$ cat src/rtl/seq_div_pkg.sv
// Shared definitions for the sequential restoring divider: FSM state
// encoding and the width helper for the step counter.
package seq_div_pkg;

    typedef enum logic [1:0] {
        ST_IDLE = 2'd0,
        ST_RUN  = 2'd1,
        ST_DONE = 2'd2
    } state_t;

    // Bits needed to hold a step count from 0 up to and including n.
    function automatic int count_width(input int n);
        return $clog2(n + 1);
    endfunction

endpackage

$ cat src/rtl/seq_div_step.sv
// One restoring-division step: shift the next dividend bit into the partial
// remainder, trial-subtract the divisor and keep or restore the result.
module div_step #(
    parameter int DIVISOR_W = 3
) (
    input  logic [DIVISOR_W:0]   prem,
    input  logic                 din,
    input  logic [DIVISOR_W-1:0] divisor,
    output logic [DIVISOR_W:0]   prem_next,
    output logic                 qbit
);

    logic [DIVISOR_W+1:0] shifted_s;
    logic [DIVISOR_W+1:0] diff_s;
    logic                 borrow_s;

    // The partial remainder is always below the divisor, so the shifted value
    // fits in DIVISOR_W+1 bits and the extra top bit of the difference is the borrow.
    always_comb begin
        shifted_s = {prem, din};
        diff_s    = shifted_s - {2'b00, divisor};
        borrow_s  = diff_s[DIVISOR_W+1];
        prem_next = '0;
        qbit      = 1'b0;
        if (borrow_s) begin
            prem_next = shifted_s[DIVISOR_W:0];
            qbit      = 1'b0;
        end else begin
            prem_next = diff_s[DIVISOR_W:0];
            qbit      = 1'b1;
        end
    end

endmodule

$ cat src/rtl/seq_div.sv
// Sequential restoring unsigned divider, one quotient bit per clock, with a
// start/busy/done handshake. The dividend register shifts out its MSB each
// step and shifts in the new quotient bit, so it ends up holding the quotient.
module seq_div
    import seq_div_pkg::*;
#(
    parameter int DIVIDEND_W = 6,
    parameter int DIVISOR_W  = 3
) (
    input  logic                  clk,
    input  logic                  reset_n,
    input  logic                  start,
    input  logic [DIVIDEND_W-1:0] dividend,
    input  logic [DIVISOR_W-1:0]  divisor,
    output logic                  busy,
    output logic                  done,
    output logic                  div_by_zero,
    output logic [DIVIDEND_W-1:0] quotient,
    output logic [DIVISOR_W-1:0]  remainder
);

    localparam int CNT_W = count_width(DIVIDEND_W);
    localparam logic [CNT_W-1:0] LAST_STEP = CNT_W'(DIVIDEND_W - 1);

    state_t                state_r;
    logic [CNT_W-1:0]      count_r;
    logic [DIVISOR_W:0]    prem_r;
    logic [DIVIDEND_W-1:0] work_r;
    logic [DIVISOR_W-1:0]  dsr_r;
    logic                  busy_r;
    logic                  done_r;
    logic                  dbz_r;

    logic [DIVISOR_W:0]    step_prem_s;
    logic                  step_q_s;

    div_step #(
        .DIVISOR_W (DIVISOR_W)
    ) u_step (
        .prem      (prem_r),
        .din       (work_r[DIVIDEND_W-1]),
        .divisor   (dsr_r),
        .prem_next (step_prem_s),
        .qbit      (step_q_s)
    );

    // Control FSM plus datapath registers; every output comes straight from a flop.
    always_ff @(posedge clk or negedge reset_n) begin
        if (!reset_n) begin
            state_r <= ST_IDLE;
            count_r <= '0;
            prem_r  <= '0;
            work_r  <= '0;
            dsr_r   <= '0;
            busy_r  <= 1'b0;
            done_r  <= 1'b0;
            dbz_r   <= 1'b0;
        end else begin
            case (state_r)
                ST_IDLE, ST_DONE: begin
                    if (start) begin
                        count_r <= '0;
                        prem_r  <= '0;
                        dsr_r   <= divisor;
                        if (divisor == {DIVISOR_W{1'b0}}) begin
                            // Zero divisor finishes at once with saturated quotient.
                            state_r <= ST_DONE;
                            work_r  <= {DIVIDEND_W{1'b1}};
                            busy_r  <= 1'b0;
                            done_r  <= 1'b1;
                            dbz_r   <= 1'b1;
                        end else begin
                            state_r <= ST_RUN;
                            work_r  <= dividend;
                            busy_r  <= 1'b1;
                            done_r  <= 1'b0;
                            dbz_r   <= 1'b0;
                        end
                    end else begin
                        state_r <= ST_IDLE;
                        busy_r  <= 1'b0;
                        done_r  <= 1'b0;
                    end
                end
                ST_RUN: begin
                    prem_r  <= step_prem_s;
                    work_r  <= {work_r[DIVIDEND_W-2:0], step_q_s};
                    count_r <= count_r + {{(CNT_W-1){1'b0}}, 1'b1};
                    if (count_r == LAST_STEP) begin
                        state_r <= ST_DONE;
                        busy_r  <= 1'b0;
                        done_r  <= 1'b1;
                    end else begin
                        state_r <= ST_RUN;
                        busy_r  <= 1'b1;
                        done_r  <= 1'b0;
                    end
                end
                default: begin
                    state_r <= ST_IDLE;
                    busy_r  <= 1'b0;
                    done_r  <= 1'b0;
                end
            endcase
        end
    end

    assign busy        = busy_r;
    assign done        = done_r;
    assign div_by_zero = dbz_r;
    assign quotient    = work_r;
    assign remainder   = prem_r[DIVISOR_W-1:0];

endmodule

$ cat config.mk
export PLATFORM = asap7
export DESIGN_NAME = seq_div
export DESIGN_NICKNAME = d
export VERILOG_FILES = /design/src/rtl/seq_div_pkg.sv /design/src/rtl/seq_div_step.sv /design/src/rtl/seq_div.sv
export SDC_FILE = /design/constraint.sdc
export NUM_CORES = 1
export LEC_CHECK = 0
export BUFFER_PORTS_ARGS = -buffer_cell BUFx4_ASAP7_75t_R
export CAP_MARGIN = 20
export CORE_UTILIZATION = 45
export CORNER = WC
export CTS_CLUSTER_SIZE = 10
export DETAILED_ROUTE_END_ITERATION = 8
export PLACE_DENSITY = 0.69
export SYNTH_ARGS = -nofsm -noshare
export SYNTH_HDL_FRONTEND = slang
export SYNTH_SLANG_ARGS = --single-unit
$ cat constraint.sdc
# times in ps, capacitances in fF
create_clock -name clk -period 1249 [get_ports clk]
set_input_delay 62.45 -clock clk [delete_from_list [all_inputs] [get_ports clk]]
set_output_delay 62.45 -clock clk [all_outputs]
set_load 0.5 [all_outputs]
* Yosys cells after proc, flatten, opt, wreduce, memory -nomap -nowiden *
Index checks and enable logic that the tools add are counted.

word-level totals
  bits in registers = 21
  input bits = 12
  output and inout port bits = 12
  logic and storage cells = 41

operators by class
  add/subtract/negate cells = 2
  equal/unequal tests = 4
  mux-type cells = 21
  reductions and logical operators = 6

operator list
  cell                   count
  $mux W6                2
  $pmux W6 S2            1
  $mux W4                2
  $pmux W4 S2            1
  $mux W1                7
  $mux W2                3
  $pmux W3 S2            1
  $sub A5 B3 Y5          1
  $pmux W1 S2            2
  $pmux W2 S2            1
  $reduce_and A2 Y1      2
  $add A3 B1 Y3 const B  1
  $eq A3 B3 Y1 const B   1
  $logic_not A3 Y1       1
  $mux W3                1
  $eq A2 B1 Y1 const B   1
  $eq A2 B2 Y1 const B   1
  $logic_not A2 Y1       1
  $ne A2 B2 Y1 const B   1
  $reduce_bool A2 Y1     1
  $reduce_or A2 Y1       1

* Logic depth before layout (Yosys ltp) *
Gate-level depths: netlist (run 1).

  word-level depth = 4
  depth in mapped cells = 8
  mapped depth without buffers = 7

* Modules after synthesis *
A second synthesis (run 1) with hierarchy kept.

unflattened totals
  cells, all modules = 148
  area total of the unflattened synthesis = 19.814 µm²

modules (own cells, without submodules)
  module    times used  cells an instance  area an instance (µm²)  seq. area each (µm²)
  seq_div   1           108                15.644                  7.203
  div_step  1           40                 4.170                   0.000

* Least setup slack after synthesis (run 1) *
Ideal clock, no wire load.

  kind = register to register
  start point = register dsr_r[0]
  end point = register prem_r[2]
  setup time = 11.2 ps
  arrival time = 407.5 ps
  data required time = 1,237.8 ps
  path slack = 830.4 ps
  stages on the path, launching flop included = 9
  buffers on the path = 1
  clock period less this slack = 418.6 ps
  cell sequence = DFFASRHQNx1 INVx2 NAND2x2 FAx1 XNOR2x2 OA31x2 XNOR2x1 AO32x1 BUFx2

between the ends
  word-level cells in the longest chain between the ends = 3

ends and longest elaborated chain
  element                   line                RTL
  start: declaration        seq_div.sv:29       logic [DIVISOR_W-1:0] dsr_r;
  start signal: assignment  seq_div.sv:64       dsr_r <= divisor;
  $sub A5 B3 Y5             seq_div_step.sv:21  diff_s = shifted_s - {2'b00, divisor};
  $mux W4                   seq_div_step.sv:25  if (borrow_s) begin
  $pmux W4 S2               seq_div.sv:59       case (state_r)
  end signal: assignment    seq_div.sv:86       prem_r <= step_prem_s;
  end: declaration          seq_div.sv:27       logic [DIVISOR_W:0] prem_r;

Every way passes these cells.
A chain may end at the register's enable or synchronous reset.

* Worst setup path in the final report (run 1) *
Ends and elaborated chain as after synthesis.

==> metrics, run 1 <==
status=completed; internal power=56.97 uW; crit-path cells=INVx2 -> NAND2x2 -> FAx1 -> XNOR2x2 -> OA31x2 -> XNOR2x1 -> AO32x1; TritonCTS buffer count=3; Slowest-stage cell, CP=DFFASRHQNx1; Peak VDD IR=0.001329 V; worst slew pin tran=133.8 ps; M3 WL=137 um; number of DRC markers in iteration 0=47; Sw Share=38.14%; largest net degree at the start of global routing=20; endpoint class of the critical path=register; Worst Path Max Fanout=4; DRT Pass-1 Iters=3; MaxCap Viol Count=0; M2 Routed Length=114 um; Layout fillers=191; Inserted Diodes=0; I/O pins=24; Placed Cells=187; CTS tree=built; Final Non-Filler Cells=192; P_sw=35.23 uW; Area growth syn-to-layout=22.78%; DRC Markers=0; vias=1137; post-route antenna net violation count=0; average size of a mapped cell=0.1471 um^2; CTS sink cnt=19; static leakage=180.5 nW; Mapped Cells=114; number of global-route vias before repair=1069; area of the multi-input gates=7.611 um^2; post-synthesis cell area=16.77 um^2; startpoint types=register; routability congestion estimate from global placement=0.5147; Total Power=92.38 uW; Avg WL per Cell=1.500 um; port bufs=23; synth unique cells=31; reg2reg setup slack=835 ps; Worst Setup EP=prem_r[2]$_DFFE_PN0P_; Worst-path clk slew=47 ps; core box area=35.93 um^2; post-route minimum period=414.3 ps; Worst Reg-to-Reg Cells=7; Synth warnings=1; Final Net Count=162; Comb power frac=58.6%; CTS H-tree depth=1; site row count=22; delay of the slowest critical-path stage=127 ps; synthesized flop and latch total=19; Reg power frac=34.2%; routed wl M4=22 um; first-pass GRT wire length=469 um; required time worst endpoint=1291 ps; HPWL reported at the end of detailed placement=217.3 um; Sequential cell area=7.203 um^2; PwrDens=4487 nW/um^2; clock tree buffer depth=2; HP Class=in2async; r2r startpoint=dsr_r[0]$_DFFE_PN0P_; Achievable Freq=2414 MHz; critical path launch point=dsr_r[0]$_DFFE_PN0P_; sequential share of the synthesized area=42.96%; Worst Skew=6.326 ps; endpoints failing hold=0; final hold slack=18.31 ps; RSZ-0062 raised after global routing=false; share of cells above drive strength 1=37.16%; worst skew pair latency=67 ps; Slew Viols, Final=0; Via density=5.922; die area=65.67 um^2; RR Endpoint=prem_r[2]$_DFFE_PN0P_; Post-Route WL=288 um; Slew Limit Headroom=58.18%; final setup fails=0; Crit Path Class=reg2reg; Chip Width=8.104 um; clock network power share=7.2%; Die Y-Extent=8.104 um; Initial Util=46.67%; worst path arrival time=456 ps; grt total ovfl=0; fin crit share=33.17%; CTS resizes=0; final core utilization=57.31%; total track usage=5.597%; TNS Setup=0 ps; Clk Tree Root Cell=BUFx2
-- layout make-up --
type	instances	area share, %
multi-input combinational	64	36.97
sequential	19	34.99
tap	44	6.232
clock buffer	4	1.416
timing repair buffer	24	11.76
tie	19	4.037
inverter	18	4.603
-- placed cells by master (no fill, tap or decap), drive strengths merged --
cell type  netlist  final
AND2             2      2
NAND2            4      4
BUF             12     28
AND3             6      6
NOR3             3      3
XNOR2            2      2
FA               1      1
DFFASRHQN       19     19
AO21             9      9
NOR2             7      7
AO32             5      5
AOI211           2      2
OA21             7      7
AO221            7      7
OR2              1      1
TIEHI            1     19
INV             18     18
MAJ              1      1
AO211            1      1
OR3              3      3
AO33             1      1
OA31             2      2
-- timing repair --
item | CTS | global route
hold endpoints to repair | 19 | 0
setup buffers | 0 | 0
hold buffers | 1 | 0
-- worst min path at each step --
stage                     slack [ps]                     end  depth (start not counted)    start
after CTS                         18    dsr_r[1]$_DFFE_PN0P_                          2  reset_n
after global routing              16    dsr_r[1]$_DFFE_PN0P_                          2  reset_n
after floorplan                   34  count_r[0]$_DFFE_PN0P_                          0  reset_n
after global placement            80    dsr_r[1]$_DFFE_PN0P_                          1  reset_n
after detailed placement          80    dsr_r[1]$_DFFE_PN0P_                          1  reset_n
final                             18    dsr_r[2]$_DFFE_PN0P_                          2  reset_n
-- synthesized netlist by cell type --
cell type,number,area share [%]
NAND2x1,3,1.6
AO32x1,5,3.5
OA21x2,7,4.3
OR3x1,2,1.0
NOR2x1,6,3.1
NAND2x2,1,0.87
MAJx2,1,0.78
INVx4,3,1.6
AND2x2,2,1.0
OR2x2,1,0.52
AO221x2,3,2.9
INVx1,13,3.4
BUFx6f,1,0.87
TIEHIx1,1,0.26
FAx1,1,1.2
AO221x1,4,3.5
AO211x2,1,1.4
AO33x2,1,0.87
OR3x2,1,0.61
NOR3x1,3,2.9
AND3x1,6,3.1
AO21x1,9,4.7
XNOR2x1,1,1.0
AOI211x1,2,2.1
BUFx2,10,4.3
OA31x2,2,2.6
INVx2,2,0.70
XNOR2x2,1,0.96
BUFx3,1,0.52
DFFASRHQNx1,19,43
NOR2x2,1,0.87
-- sequential cells by signal, indices dropped and copies added (netlist names) --
signal       flops
state_r          1
dsr_r            3
prem_r           4
count_r          3
quotient         6
done             1
div_by_zero      1
-- routing by layer --
layer / vias up / track usage, % / part of all wire, %
M1: 434 / - / -
M2: 633 / 12.16 / 40
M3: 55 / 10.42 / 48
M4: 15 / 2.434 / 7.6
M5: 0 / 2.687 / 4.5
M6: 0 / 0 / 0
M7: - / 0 / 0
-- power by group through the flow --
stage | logic (mW) | clock network (mW) | registers (mW)
after floorplan | 0.0495 | 0 | 0.0306
after global placement | 0.0540 | 0 | 0.0318
after detailed placement | 0.0542 | 0 | 0.0321
after CTS | 0.0545 | 0.00678 | 0.0317
after global routing | 0.0567 | 0.00730 | 0.0321
final | 0.0541 | 0.00668 | 0.0316
-- stage by stage --
step | setup slack [ps] | area [um^2]
after floorplan | 830.4 | 17.55
after global placement | 837.2 | 20.22
after detailed placement | 835.6 | 20.22
after CTS | 828.3 | 20.59
after global routing | 820.9 | 20.59
final | 834.7 | 20.59
-- worst max-delay path: cells and delay by family, from the launching register on --
family | cells | cell delay, ps
compound gates | 2 | 84
fa+ha+maj | 1 | 41
simple gates | 1 | 23
xor+xnor | 2 | 84
flops | 1 | 127
buf+inv | 1 | 30
-- cell families (layout without fill, tap and decap cells) --
logic type | after synthesis | after routing | synth area share, %
buffers and inverters | 30 | 46 | 11.39
XOR/XNOR | 2 | 2 | 2.000
adder cells (fa/ha/maj) | 2 | 2 | 2.000
flip-flops | 19 | 19 | 42.96
other | 1 | 19 | 0.2609
AO/OA/AOI/OAI | 34 | 34 | 25.74
AND/OR/NAND/NOR | 26 | 26 | 15.65
(Power assumes the default switching activity.)
==> run 2: changes to the inputs <==
==> constraint.sdc (replaced) <==
# times in ps, capacitances in fF
create_clock -name clk -period 410 [get_ports clk]
set_input_delay 20.5 -clock clk [delete_from_list [all_inputs] [get_ports clk]]
set_output_delay 20.5 -clock clk [all_outputs]
set_load 0.5 [all_outputs]
==> metrics, run 2 (synthesis results as in run 1) <==
number of global-route vias before repair=1204; first-pass GRT wire length=509 um; HPWL reported at the end of detailed placement=225.9 um; fin crit share=99.31%; clock tree buffer depth=2; RR Endpoint=prem_r[2]$_DFFE_PN0P_; Chip Width=8.104 um; Worst-path clk slew=54 ps; Worst Path Max Fanout=4; cell area after layout=21.77 um^2; static leakage=198.9 nW; Post-Route WL=308 um; DRT Pass-1 Iters=4; Area growth syn-to-layout=29.83%; worst slew pin tran=128.2 ps; Die Y-Extent=8.104 um; HP Class=in2async; post-route setup slack=2.811 ps; vias=1231; Achievable Freq=2456 MHz; Slew Viols, Final=0; worst slack, placed=10.51 ps; max FFs per register=6; Peak VDD IR=0.003745 V; Buf+Inv Stages, Crit Path=1; startpoint types=register; share of cells above drive strength 1=42.59%; delay of the slowest critical-path stage=125 ps; endpoint class of the critical path=register; endpoints failing hold=0; CTS tree=built; post-route antenna net violation count=0; routability congestion estimate from global placement=0.4685; Worst Skew=7.092 ps; r2r startpoint=dsr_r[0]$_DFFE_PN0P_; grt total ovfl=0; most common cell after layout, fill and taps aside=BUFx4; worst path arrival time=452 ps; CTS sink cnt=19; most frequent cells in the layout=23 x BUFx4, 19 x DFFASRHQNx1, 19 x TIEHIx1; final setup fails=0; worst skew pair latency=70 ps; DP Area=20.67 um^2; required time worst endpoint=455 ps; Initial Util=46.67%; Layout fillers=197; PwrDens=13880 nW/um^2; Clk Tree Root Cell=BUFx2; area of the multi-input gates=7.611 um^2; Total Power=302.1 uW; kind of cell adding the most delay to the critical path=flip-flops; TNS Setup=0 ps; number of DRC markers in iteration 0=79; total track usage=5.957%; crit-path cells=INVx2 -> NAND2x2 -> FAx1 -> XNOR2x2 -> OA31x2 -> XNOR2x1 -> AO32x1; Slowest-stage cell, CP=DFFASRHQNx1; Inserted Diodes=0; Avg WL per Cell=1.495 um; largest net degree at the start of global routing=20; I/O pins=24; Worst Reg-to-Reg Cells=7; final core utilization=60.59%; Sequential cell area=7.203 um^2; CTS H-tree depth=1; core box area=35.93 um^2; Slew Limit Headroom=59.94%; reg2reg setup slack=3 ps; TritonCTS buffer count=3; port bufs=23; Crit Path Class=reg2reg; site row count=22; die area=65.67 um^2; CTS resizes=0; status=completed; Final Net Count=176; RSZ-0062 raised after global routing=true; Via density=5.976; MaxCap Viol Count=0; post-route minimum period=407.2 ps; DRC Markers=0
-- run 2: cell type report --
cell class / count / area share (%)
clock buffers: 4 / 1.942
inverters: 18 / 4.354
multi-input cells: 64 / 34.96
flip-flops and latches: 19 / 33.09
well taps: 44 / 5.894
tie cells: 19 / 3.818
repair buffers: 38 / 15.94
-- run 2: per-stage QoR --
stage,hold WS [ps],cells
floorplan,-7.748,132
global placement,38.59,193
detailed placement,38.87,193
CTS,10.60,203
global route,8.445,206
finish,11.44,206
-- run 2: worst max-delay path by stage --
stage | start | end | cells past startpoint
3_5_place_dp | dsr_r[0]$_DFFE_PN0P_ | prem_r[2]$_DFFE_PN0P_ | 7
2_1_floorplan | dsr_r[0]$_DFFE_PN0P_ | prem_r[2]$_DFFE_PN0P_ | 8
5_1_grt | quotient[5]$_DFFE_PN0P_ | prem_r[1]$_DFFE_PN0P_ | 6
3_3_place_gp | dsr_r[0]$_DFFE_PN0P_ | prem_r[2]$_DFFE_PN0P_ | 7
6_report | dsr_r[0]$_DFFE_PN0P_ | prem_r[2]$_DFFE_PN0P_ | 7
4_1_cts | dsr_r[0]$_DFFE_PN0P_ | prem_r[2]$_DFFE_PN0P_ | 7
-- run 2: where the power goes --
part | internal (mW) | leakage [nW] | total [mW] | switching, mW
combinational | 0.103 | 147 | 0.181 | 0.0781
sequential | 0.0734 | 44.4 | 0.0937 | 0.0202
clock | 0.0139 | 7.07 | 0.0276 | 0.0137
total | 0.190 | 199 | 0.302 | 0.112
-- run 2: metal layers --
metal	up-vias	GRT usage, %	wire length, um
M1	463	-	-
M2	671	12.24	110
M3	78	12.11	153
M4	19	2.122	27
M5	0	2.752	17
M6	0	0	0
M7	-	0	0
-- run 2: repair_timing --
item / CTS / global route
endpoints found under the setup margin: 0 / 3
endpoints found under the hold margin: 24 / 0
hold buffers: 6 / 0
setup buffers: 0 / 3
-- run 2: worst reg2reg max path, delay by kind of cell (launching register included) --
family          cells  stage delay [ps]
flops               1              125
xor+xnor            2               82
compound gates      2               80
fa+ha+maj           1               42
buf+inv             1               30
simple gates        1               24
